## src/rtl/pin_entry_ctrl.sv

```systemverilog
// PIN-entry controller: collects N_DIGITS nibbles into a shift buffer, drives the packed 7-segment bus, hands the code to the comparator.
// All outputs registered (1-cycle latency); pulse inputs are accepted or dropped in the cycle they arrive, no backpressure.
module pin_entry_ctrl #(
  parameter int         N_DIGITS      = 4,
  parameter int         BLINK_TICKS   = 12500,
  parameter int         TIMEOUT_TICKS = 125000,
  parameter logic [3:0] BLANK         = 4'hF
) (
  input  logic                            clk_in,
  input  logic                            reset,
  input  logic                            tick,
  input  logic                            enb_count,
  input  logic [4*N_DIGITS-1:0]           led_cnt_in,
  input  logic [3:0]                      value_4bit,
  input  logic                            confirm,
  input  logic                            backspace,
  input  logic                            clear,
  output logic [4*N_DIGITS-1:0]           led7_out,
  output logic [4*N_DIGITS-1:0]           pw_out,
  output logic                            pw_valid,
  output logic                            enough,
  output logic [$clog2(N_DIGITS+1)-1:0]   digit_count,
  output logic                            timeout
);

  localparam int DCW = $clog2(N_DIGITS + 1);
  localparam int BCW = (BLINK_TICKS > 2) ? $clog2(BLINK_TICKS) : 1;
  localparam int TCW = (TIMEOUT_TICKS > 2) ? $clog2(TIMEOUT_TICKS) : 1;
  localparam bit TO_EN = (TIMEOUT_TICKS > 0);

  localparam logic [DCW-1:0] LAST   = DCW'(N_DIGITS - 1);
  localparam logic [DCW-1:0] FULL   = DCW'(N_DIGITS);
  localparam logic [BCW-1:0] B_LAST = BCW'(BLINK_TICKS - 1);
  localparam logic [TCW-1:0] T_LAST = TCW'(TIMEOUT_TICKS - 1);

  typedef enum logic {ENTRY, DONE} state_t;

  state_t                      state_q, state_d;
  logic [N_DIGITS-2:0][3:0]    dig_q, dig_d, dig_shl, dig_shr;
  logic [DCW-1:0]              cnt_d;
  logic [4*N_DIGITS-1:0]       pw_d, led_d;
  logic                        pw_valid_d, timeout_d;
  logic [BCW-1:0]              bcnt_q, bcnt_d;
  logic                        phase_q, phase_d;
  logic [TCW-1:0]              tcnt_q, tcnt_d;
  logic                        accepted, do_clear;

  // Buffer holds only the stored digits; the newest sits in slot 0, empty slots read BLANK.
  always_comb begin
    dig_shl    = dig_q;
    dig_shl[0] = value_4bit;
    for (int i = 1; i < N_DIGITS - 1; i++) begin
      dig_shl[i] = dig_q[i-1];
    end
    dig_shr             = dig_q;
    dig_shr[N_DIGITS-2] = BLANK;
    for (int i = 0; i < N_DIGITS - 2; i++) begin
      dig_shr[i] = dig_q[i+1];
    end
  end

  always_comb begin
    state_d    = state_q;
    dig_d      = dig_q;
    cnt_d      = digit_count;
    pw_d       = pw_out;
    pw_valid_d = 1'b0;
    timeout_d  = 1'b0;
    bcnt_d     = bcnt_q;
    phase_d    = phase_q;
    tcnt_d     = tcnt_q;
    accepted   = 1'b0;
    do_clear   = 1'b0;

    if (!enb_count) begin
      case (state_q)
        ENTRY: begin
          if (clear) begin
            accepted = 1'b1;
            do_clear = 1'b1;
          end else if (confirm) begin
            accepted = 1'b1;
            if (digit_count == LAST) begin
              pw_d       = {dig_q, value_4bit};
              pw_valid_d = 1'b1;
              cnt_d      = FULL;
              state_d    = DONE;
            end else begin
              dig_d = dig_shl;
              cnt_d = digit_count + 1'b1;
            end
          end else if (backspace && digit_count != '0) begin
            accepted = 1'b1;
            dig_d    = dig_shr;
            cnt_d    = digit_count - 1'b1;
          end else if (TO_EN && tick && digit_count != '0) begin
            if (tcnt_q == T_LAST) begin
              do_clear  = 1'b1;
              timeout_d = 1'b1;
            end else begin
              tcnt_d = tcnt_q + 1'b1;
            end
          end
        end
        DONE: begin
          if (clear) begin
            accepted = 1'b1;
            do_clear = 1'b1;
            state_d  = ENTRY;
          end
        end
        default: state_d = ENTRY;
      endcase

      if (do_clear) begin
        dig_d = {(N_DIGITS-1){BLANK}};
        cnt_d = '0;
      end
      if (accepted || do_clear) begin
        tcnt_d = '0;
      end

      // Any user action restarts the cursor in its visible phase.
      if (accepted || timeout_d) begin
        phase_d = 1'b1;
        bcnt_d  = '0;
      end else if (tick) begin
        if (bcnt_q == B_LAST) begin
          bcnt_d  = '0;
          phase_d = ~phase_q;
        end else begin
          bcnt_d = bcnt_q + 1'b1;
        end
      end
    end

    if (enb_count) begin
      led_d = led_cnt_in;
    end else if (state_d == DONE) begin
      led_d = pw_d;
    end else begin
      led_d = {dig_d, (phase_d ? value_4bit : BLANK)};
    end
  end

  always_ff @(posedge clk_in or negedge reset) begin
    if (!reset) begin
      state_q     <= ENTRY;
      dig_q       <= {(N_DIGITS-1){BLANK}};
      digit_count <= '0;
      pw_out      <= {N_DIGITS{BLANK}};
      led7_out    <= {N_DIGITS{BLANK}};
      pw_valid    <= 1'b0;
      enough      <= 1'b0;
      timeout     <= 1'b0;
      bcnt_q      <= '0;
      phase_q     <= 1'b1;
      tcnt_q      <= '0;
    end else begin
      state_q     <= state_d;
      dig_q       <= dig_d;
      digit_count <= cnt_d;
      pw_out      <= pw_d;
      led7_out    <= led_d;
      pw_valid    <= pw_valid_d;
      enough      <= (state_d == DONE);
      timeout     <= timeout_d;
      bcnt_q      <= bcnt_d;
      phase_q     <= phase_d;
      tcnt_q      <= tcnt_d;
    end
  end

endmodule

```

## config.mk

```make
export PLATFORM = ihp-sg13g2
export DESIGN_NAME = pin_entry_ctrl
export DESIGN_NICKNAME = d
export VERILOG_FILES = /design/src/rtl/pin_entry_ctrl.sv
export SDC_FILE = /design/constraint.sdc
export NUM_CORES = 1
export LEC_CHECK = 0
export BUFFER_PORTS_ARGS = -buffer_cell sg13g2_buf_2
export CORE_MARGIN = 22
export CORE_UTILIZATION = 30
export DETAILED_ROUTE_END_ITERATION = 8
export RECOVER_POWER = 100
export SLEW_MARGIN = 0
export SYNTH_ARGS = -nofsm -noshare
export SYNTH_HDL_FRONTEND = slang
export SYNTH_SLANG_ARGS = --single-unit
```

## constraint.sdc

```tcl
create_clock -name clk_in -period 1.8 [get_ports clk_in]
set_input_delay 0.18 -clock clk_in [delete_from_list [all_inputs] [get_ports clk_in]]
set_output_delay 0.18 -clock clk_in [all_outputs]
set_load 0.005 [all_outputs]
```

After elaboration in Yosys (flattened, before gate mapping) --
Index checks and enable logic that the tools add are counted. Widths: inputs -> output; s select.
Cells by class: $add $sub $neg 4, shifts and indexed selects 0, magnitude comparators 0, reductions and logical operators 11, bitwise operators 3, multipliers 0, equal/unequal tests 10, mux-type cells 60, divide/modulo/power cells 0
Operators by type and width (number):
- $mux 17 | 7
- $mux 16 | 7
- $mux 12 | 7
- $mux 14 | 3
- $mux 1 | 26
- $mux 3 | 6
- $add 17x1->17 const B | 1
- $eq 17x17->1 const B | 1
- $add 14x1->14 const B | 1
- $eq 14x14->1 const B | 1
- $ne 2x1->1 const B | 7
- $reduce_and 7->1 | 1
- $pmux 1 s2 | 3
- $reduce_bool 3->1 | 2
- $mux 4 | 1
- $reduce_and 4->1 | 1
- $reduce_bool 2->1 | 2
- $add 3x1->3 const B | 1
- $eq 3x2->1 const B | 1
- $not 1->1 | 3
- $sub 3x1->3 const B | 1
- $logic_and 1x1->1 | 2
- $logic_or 1x1->1 | 2
- $reduce_and 2->1 | 1
Storage, ports and cells: register bits after elaboration 82, ROM bits 0, memories kept 0, RAM bits 0, word-level logic and storage cells 100, bits of input ports 27, output and inout port bits 38, bits in latches 0

Longest topological paths before layout --
Gate-level depths: netlist of run 1.
word-level depth 14, depth in mapped cells 10, gate-level depth less buffers 7

Least setup slack after synthesis of run 1 --
Ideal clock, no wire load.
path type register to register, start point reg digit_count[0], end point reg led7_out[4], stages on the path, launching flop included 11, data required time 1.672 ns, library setup time 0.128 ns, data arrival time 1.138 ns, period minus slack after synthesis 1.267 ns, setup slack 0.533 ns, cell sequence dfrbpq_1 > buf_8 > or3_1 > buf_8 > and4_1 > buf_4 > nor2_2 > buf_8 > a221oi_1 > nand3_1 > a22oi_1
On the way: word-level cells in the longest chain between the ends 12, elaborated cells on any way between the ends 29, those cells by class 1 x eq/ne; 25 x mux; 3 x reduce/logical
RTL lines:
- start: declaration | line 22 | output logic [$clog2(N_DIGITS+1)-1:0] digit_count,
- start signal: assignment | line 162 | digit_count <= cnt_d;
- $reduce_bool 3->1 | line 92, 96
- $logic_and 1x1->1 | line 96 | end else if (TO_EN && tick && digit_count != '0) begin
- $mux 1 | line 96
- $mux 1 | line 92 | end else if (backspace && digit_count != '0) begin
- $mux 1 | line 81 | end else if (confirm) begin
- $mux 1 | line 78 | if (clear) begin
- $pmux 1 s2 | line 76 | case (state_q)
- $mux 1 | line 75 | if (!enb_count) begin
- $mux 12 | line 115 | if (do_clear) begin
- $mux 12 | line 75
- $mux 16 (*) | line 139 | end else if (state_d == DONE) begin
- $mux 16 (*) | line 137 | if (enb_count) begin
- end signal: assignment | line 152 | led7_out <= {N_DIGITS{BLANK}};
- end signal: assignment | line 164 | led7_out <= led_d;
- end: declaration | line 18 | output logic [4*N_DIGITS-1:0] led7_out,
Mark *: on every way between the ends. The rest lies on a longest branch, timed or not. The select of a mux whose other input is x is not followed. A chain may end at the register's enable or synchronous reset.

Worst setup path after layout of run 1 --
start point reg digit_count[0], end point reg pw_out[1]
On the way: word-level cells in the longest chain between the ends 6
RTL lines:
- $eq 3x2->1 | line 83 | if (digit_count == LAST) begin
- $mux 16 | line 83
- $mux 16 | line 81
- $mux 16 | line 78
- $mux 16 | line 76
- $mux 16 | line 75
- end signal: assignment | line 151 | pw_out <= {N_DIGITS{BLANK}};
- end signal: assignment | line 163 | pw_out <= pw_d;
- end: declaration | line 19 | output logic [4*N_DIGITS-1:0] pw_out,
No other way between the ends.

==> flow_summary_export.csv, run 1 <==
group,metric,value,unit
floorplanning,ios,65,
cts,post-cts-setup-buffers,0,
cts,cts_tree,"done",
synthesis,synth_cell_types,36,
synthesis,synthFlopType,"dfrbpq_1",
sta,finalSetupTns,0,ns
placement,placed_cells,590,
placement,io_buffers,64,
sta,finalHoldViolCount,0,
cells_and_area,areaGrowthSynthToFinish,16.3,%
synthesis,yosysWarnings,1,
pwr,combPwrFrac,10.6,%
cts,root_buffer,"buf_8",
sta,worstMarginPinSlew,0.353,ns
run_status,violations,"fanout limit",
drt,dr_wl_metal3,6980,µm
sta,timing.final.crit_share,88.5,%
critical_path,cpLargestDelayFamily,"buffers and inverters",
critical_path,cp_max_fo,8,
worst_hold_path,hold_class,"in2reg",
synthesis,synth_top_cell_by_area,"dfrbpq_1",
cts,cts.clk_slew.worst_paths,0.03,ns
drt,wl_metal2,8770,µm
pwr,vdd_ir_drop_max,7660,µV
sta,finalSetupViolCount,0,
critical_path,endpoint_kind,"flop",
synthesis,syn_nets,538,
drt,first_pass_iters,4,
placement,place_hpwl,12700,µm
floorplanning,die_w,209,µm
pwr,clkPwrFrac,37.2,%
pwr,static-leakage-power,1.12,µW
critical_path,crit_cells,8,
sta,fmax,628,MHz
sta,fin_worst_skew,0.00669,ns
global_route,first_global_vias,3892,
pwr,sw_frac_of_total,19.3,%
drt,drt_iter0_drc,193,
critical_path,path_class,"reg2reg",
drt,viasPerCell,6.05,
global_route,overflow,0,
cts,clk_path_buf_depth,2,
drt,dr_wl_metal4,341,µm
cts,htree_levels,4,
drt,ant_nets,0,
drt,finalWirelength,16100,µm
cts,clkLatencyLatePin,0.30,ns
synthesis,ys_ff_latch,82,
floorplanning,die_h,209,µm
job,cap_violations,0,
sta,max_slew_margin,85.9,%
critical_path,arrival,1.76,ns
critical_path,path_common_cell,"buf_1",
floorplanning,start_util,30.4,%
sta,drv_fanout,1,
drt,vias,3777,
synthesis,synth_most_common_cell,"dfrbpq_1",
pwr,internal-power,4240,µW
floorplanning,fp-row-count,43,
cts,cts_buffers,17,
cells_and_area,layout-drive-gt1-share,8.65,%
cells_and_area,design_area,9470,µm²
synthesis,yosysSeqAreaShare,49.3,%
cts,cts_resized,0,
critical_path,slowest_stage,"nand2_1",
sta,grt_setup_unrepaired,"false",
pwr,power_switching,1010,µW
global_route,grt_pass1_wl,25100,µm
cells_and_area,stdcell_count,624,
cells_and_area,multiInputGateArea,3330,µm²
global_route,antenna_found_initial,0,
placement,place_area,8700,µm²
critical_path,worstPathRequired,1.97,ns
floorplanning,dieArea,43600,µm²
sta,fin_crit,1.59,ns
critical_path,start_kind,"flop",
synthesis,syn_avg_cell_area,15.9,µm²
run_status,status,"finished with violations",
placement,place.gp.congestion,0.461,
pwr,power_density,554,nW/µm²
drt,drc,0,
critical_path,critical_path.cell_chain,"buf_1, nand3b_1, nor3_1, nand2_1, buf_1, buf_2, buf_1, o21ai_1",
drt,wl_per_cell,25.8,µm
pwr,finalPower,5250,µW
synthesis,synth_area_leaders,"dfrbpq_1 (49%), o21ai_1 (5.5%), inv_1 (4.1%)",
cells_and_area,register_area,4020,µm²
critical_path,worstRegToRegCells,8,
global_route,grt_max_degree,17,
pwr,sequentialPowerShare,52.2,%
sta,slew_violations,0,
critical_path,crit_buf_inv,4,
cells_and_area,antenna_cells,0,
synthesis,synth_top_area_share,49.3,%
cells_and_area,final.fill_count,1750,
global_route,grt_usage,5.06,%
cells_and_area,finalNetCount,639,
worst_hold_path,hold_depth,2,
synthesis,synthCells,511,
cts,cts_sinks,82,
critical_path,slowest_delay,0.26,ns
synthesis,synth_area,8140,µm²
floorplanning,core,26800,µm²
cells_and_area,fin_util,35.4,%
synthesis,synth_common_cells,"dfrbpq_1 (82), inv_1 (61), o21ai_1 (49)",
floorplanning,nWellTaps,0,
==> cells in the final DEF (no fill, tap or decap), drive strengths merged, types with 6 or more instances in the layout <==
cell type  synthesis  final
o21ai             49     49
or2                6      6
mux2              13     13
nand2             38     38
nor2              41     41
xor2               7      7
and2               6      6
and4               6      6
or3                6      6
a21oi             29     29
nor4              10     10
a22oi             24     24
nand4              9      9
buf               36    132
inv               63     77
dfrbpq            82     82
nor3              18     18
nand3             27     27
nand2b             8      8
xnor2              9      9
==> timing repair <==
item / CTS / global route
endpoints found under the hold margin: 0 / 3
endpoints found under the setup margin: 0 / 0
hold buffers: 0 / 3
==> per-stage QoR <==
stage | hold slack (ns) | worst slack (ns)
floorplan | 0.261 | 0.533
global placement | 0.271 | 0.320
detailed placement | 0.277 | 0.276
CTS | 0.00428 | 0.277
global route | 0.000113 | 0.0978
finish | 0.0289 | 0.207
==> layout make-up <==
type / count / area share [%]
clock inverter: 14 / 0.805
clock buffer: 17 / 7.91
timing repair buffer: 118 / 10.0
inverter: 63 / 3.64
multi-input combinational: 330 / 35.2
sequential: 82 / 42.4
==> power groups by stage <==
stage | clock network, µW | logic [µW] | registers (µW)
after floorplan | 0 | 420 | 2740
after global placement | 0 | 587 | 2760
after detailed placement | 0 | 590 | 2760
after CTS | 1980 | 593 | 2740
after global routing | 2050 | 632 | 2750
final | 1950 | 559 | 2740
==> logic make-up (layout without fill, tap and decap cells) <==
kind of cell	after synthesis	after routing	synth area share, %
simple gates	190	190	22.0
xor+xnor	16	16	2.85
buf+inv	99	212	9.45
flops	82	82	49.3
mux	13	13	2.90
compound gates	111	111	13.5
==> worst paths after layout <==
| kind | startpoint | to | slack [ns] |
|---|---|---|---|
| setup / recovery | digit_count[0]$_DFFE_PN0P_ | pw_out[1]$_DFF_PN1_ | 0.21 |
| hold / removal | led_cnt_in[6] | led7_out[6]$_DFF_PN1_ | 0.03 |
| setup reg to reg | digit_count[0]$_DFFE_PN0P_ | pw_out[1]$_DFF_PN1_ | 0.21 |
| hold reg to reg | pw_out[1]$_DFF_PN1_ | pw_out[1]$_DFF_PN1_ | 0.29 |
| max in group asynchronous | reset | digit_count[2]$_DFFE_PN0P_ | 1.01 |
| min in group asynchronous | reset | pw_out[8]$_DFF_PN1_ | 0.20 |
==> registers in the layout, summed over array words and instances (netlist names) <==
| signal | flops |
|---|---|
| dig_q | 12 |
| timeout | 1 |
| pw_out | 16 |
| bcnt_q | 14 |
| state_q | 1 |
| phase_q | 1 |
| led7_out | 16 |
| pw_valid | 1 |
| digit_count | 3 |
| tcnt_q | 17 |
==> layer usage <==
layer	part of all wire [%]	track usage (%)
Metal2	55	13.2
Metal3	43	7.68
Metal4	2.1	0
Metal5	0	0
No activity file was read; power rests on OpenSTA's default activity.
==> run 2: changes to the inputs <==
--- a/config.mk
+++ b/config.mk
@@ -5,9 +5,11 @@
 export SDC_FILE = /design/constraint.sdc
 export NUM_CORES = 1
 export LEC_CHECK = 0
+export ABC_CLOCK_PERIOD_IN_PS = 2100
 export BUFFER_PORTS_ARGS = -buffer_cell sg13g2_buf_2
 export CORE_MARGIN = 22
 export CORE_UTILIZATION = 30
+export CTS_BUF_LIST = sg13g2_buf_4 sg13g2_buf_8
 export DETAILED_ROUTE_END_ITERATION = 8
 export RECOVER_POWER = 100
 export SLEW_MARGIN = 0
==> constraint.sdc (replaced) <==
create_clock -name clk_in -period 2.1 [get_ports clk_in]
set_input_delay 0.21 -clock clk_in [delete_from_list [all_inputs] [get_ports clk_in]]
set_output_delay 0.21 -clock clk_in [all_outputs]
set_load 0.005 [all_outputs]
==> run 2 against run 1 <==
The run still ends with fanout limit unresolved; design area decreased by 4.5%; global-route usage fell by 0.16 points; hold slack gained 0.10 ns; via count is 0.45% lower; register-to-register slack gained 0.19 ns; core utilization fell by 1.6 points; worst setup slack gained 0.19 ns; maximum frequency fell by 6.4%; clock power fell by 47%; clock-buffer cell count is the same; critical path type unchanged.
==> flow_summary_export.csv, run 2 (same netlist as run 1, synthesis figures left out) <==
group,metric,value,unit
worst_hold_path,min_from,"led_cnt_in[15]",
cts,root_buffer,"buf_8",
floorplanning,ios,65,
placement,io_buffers,64,
pwr,clkPwrFrac,27.0,%
worst_hold_path,hold_depth,2,
sta,fmax,588,MHz
critical_path,slowest_delay,0.24,ns
cells_and_area,multiInputGateArea,3340,µm²
worst_hold_path,hold_class,"in2reg",
critical_path,critical_path.cell_chain,"buf_1, or3_1, nand4_1, or4_1, a21oi_1, buf_1, nand3b_1, o21ai_1",
cells_and_area,largest-register,"tcnt_q",
sta,fin_worst_skew,0.00861,ns
drt,finalWirelength,15800,µm
critical_path,worstReg2RegStart,"digit_count[0]$_DFFE_PN0P_",
floorplanning,nWellTaps,0,
placement,place.gp.congestion,0.456,
cts,cts.clk_slew.worst_paths,0.03,ns
cells_and_area,areaGrowthSynthToFinish,11.0,%
pwr,power_switching,778,µW
critical_path,crit_buf_inv,2,
cells_and_area,final_common_cell,"buf_1",
floorplanning,start_util,30.4,%
pwr,sequentialPowerShare,61.0,%
critical_path,worstPathRequired,2.20,ns
pwr,combPwrFrac,12.0,%
global_route,grt_usage,4.90,%
global_route,antenna_found_initial,0,
cells_and_area,layout-drive-gt1-share,8.40,%
floorplanning,die_w,209,µm
sta,finalSetupViolCount,0,
cells_and_area,fin_util,33.8,%
placement,place_hpwl,12500,µm
run_status,status,"finished with violations",
cells_and_area,antenna_cells,0,
worst_hold_path,min_delay_worst_endpoint,"led7_out[15]$_DFF_PN1_",
floorplanning,die_h,209,µm
sta,slew_violations,0,
drt,wl_per_cell,25.6,µm
sta,timing.final.crit_share,81.0,%
global_route,first_global_vias,3847,
critical_path,worstRegToRegCells,8,
drt,first_pass_iters,4,
pwr,power_density,426,nW/µm²
sta,worstMarginPinSlew,0.314,ns
critical_path,r2r_slack,0.40,ns
cells_and_area,largest_registers,"tcnt_q x17, led7_out x16, pw_out x16",
cells_and_area,finalNetCount,634,
cts,post-cts-setup-buffers,0,
critical_path,cpLargestDelayFamily,"simple AND/OR/NAND/NOR gates",
pwr,static-leakage-power,1.13,µW
critical_path,slowest_stage,"a21oi_1",
cts,cts_buffers,17,
critical_path,arrival,1.80,ns
floorplanning,fp-row-count,43,
run_status,violations,"fanout limit",
cells_and_area,mostFrequentLayoutCells,"buf_1 (88), dfrbpq_1 (82), inv_1 (76)",
critical_path,path_class,"reg2reg",
pwr,sw_frac_of_total,20.2,%
drt,drt_iter0_drc,161,
cts,cts_resized,0,
cts,cts_sinks,82,
cts,clk_path_buf_depth,2,
drt,viasPerCell,6.07,
sta,fin_crit,1.70,ns
cells_and_area,register_area,4020,µm²
cts,clkLatencyLatePin,0.23,ns
sta,finalHoldViolCount,0,
drt,vias,3760,
global_route,overflow,0,
critical_path,start_kind,"flop",
job,cap_violations,0,
pwr,internal-power,3080,µW
floorplanning,core,26800,µm²
sta,grt_setup_unrepaired,"false",
sta,max_slew_margin,87.5,%
critical_path,cp_max_fo,8,
cts,cts_tree,"done",
sta,drv_fanout,1,
global_route,grt_pass1_wl,24600,µm
cells_and_area,largest_reg_flops,17,
critical_path,worstReg2RegEnd,"bcnt_q[9]$_DFFE_PN0P_",
drt,drc,0,
floorplanning,dieArea,43600,µm²
pwr,vdd_ir_drop_max,6450,µV
global_route,grt_max_degree,17,
drt,ant_nets,0,
cts,cts_hold_buf,0,
critical_path,path_common_cell,"buf_1",
sta,finalSetupTns,0,ns
cells_and_area,final.fill_count,1785,
cts,htree_levels,4,
critical_path,endpoint_kind,"flop",
==> run 2: power by group through the flow <==
| stage | logic, µW | registers (µW) | clock network [µW] |
|---|---|---|---|
| global route | 526 | 2360 | 1120 |
| CTS | 495 | 2350 | 1060 |
| floorplan | 360 | 2350 | 0 |
| detailed placement | 492 | 2370 | 0 |
| finish | 461 | 2350 | 1040 |
| global placement | 492 | 2370 | 0 |
==> run 2: per-stage QoR <==
step	std cells	worst slack [ns]	instance area (µm²)	total power, µW	hold WS [ns]
global route	619	0.238	9040	4000	0.115
finish	619	0.399	9040	3860	0.129
CTS	619	0.474	9140	3910	0.113
global placement	588	0.518	8660	2860	0.275
detailed placement	588	0.488	8660	2860	0.277
floorplan	511	0.833	8140	2710	0.263
==> run 2: layer usage <==
metal / global-route usage [%] / wire, µm / vias to the layer above
Metal4: 0 / 208 / 0
Metal3: 7.92 / 7080 / 49
Metal2: 12.1 / 8530 / 1701
Metal5: 0 / 0 / -
Metal1: - / - / 2010
==> run 2: layout make-up <==
cell class	count	area share, %
timing repair buffer	113	9.57
inverter	63	3.81
clock buffer	17	4.43
multi-input combinational	330	36.9
sequential	82	44.4
clock inverter	14	0.843
==> run 2: worst max-delay path by stage <==
stage                                from               endpoint  cells after the start
6_report       digit_count[0]$_DFFE_PN0P_  bcnt_q[9]$_DFFE_PN0P_                      8
5_1_grt        digit_count[0]$_DFFE_PN0P_  bcnt_q[9]$_DFFE_PN0P_                      8
4_1_cts        digit_count[0]$_DFFE_PN0P_  bcnt_q[9]$_DFFE_PN0P_                      8
3_5_place_dp   digit_count[0]$_DFFE_PN0P_  led7_out[6]$_DFF_PN1_                      8
3_3_place_gp   digit_count[0]$_DFFE_PN0P_  led7_out[5]$_DFF_PN1_                      8
2_1_floorplan  digit_count[0]$_DFFE_PN0P_  led7_out[4]$_DFF_PN1_                     10
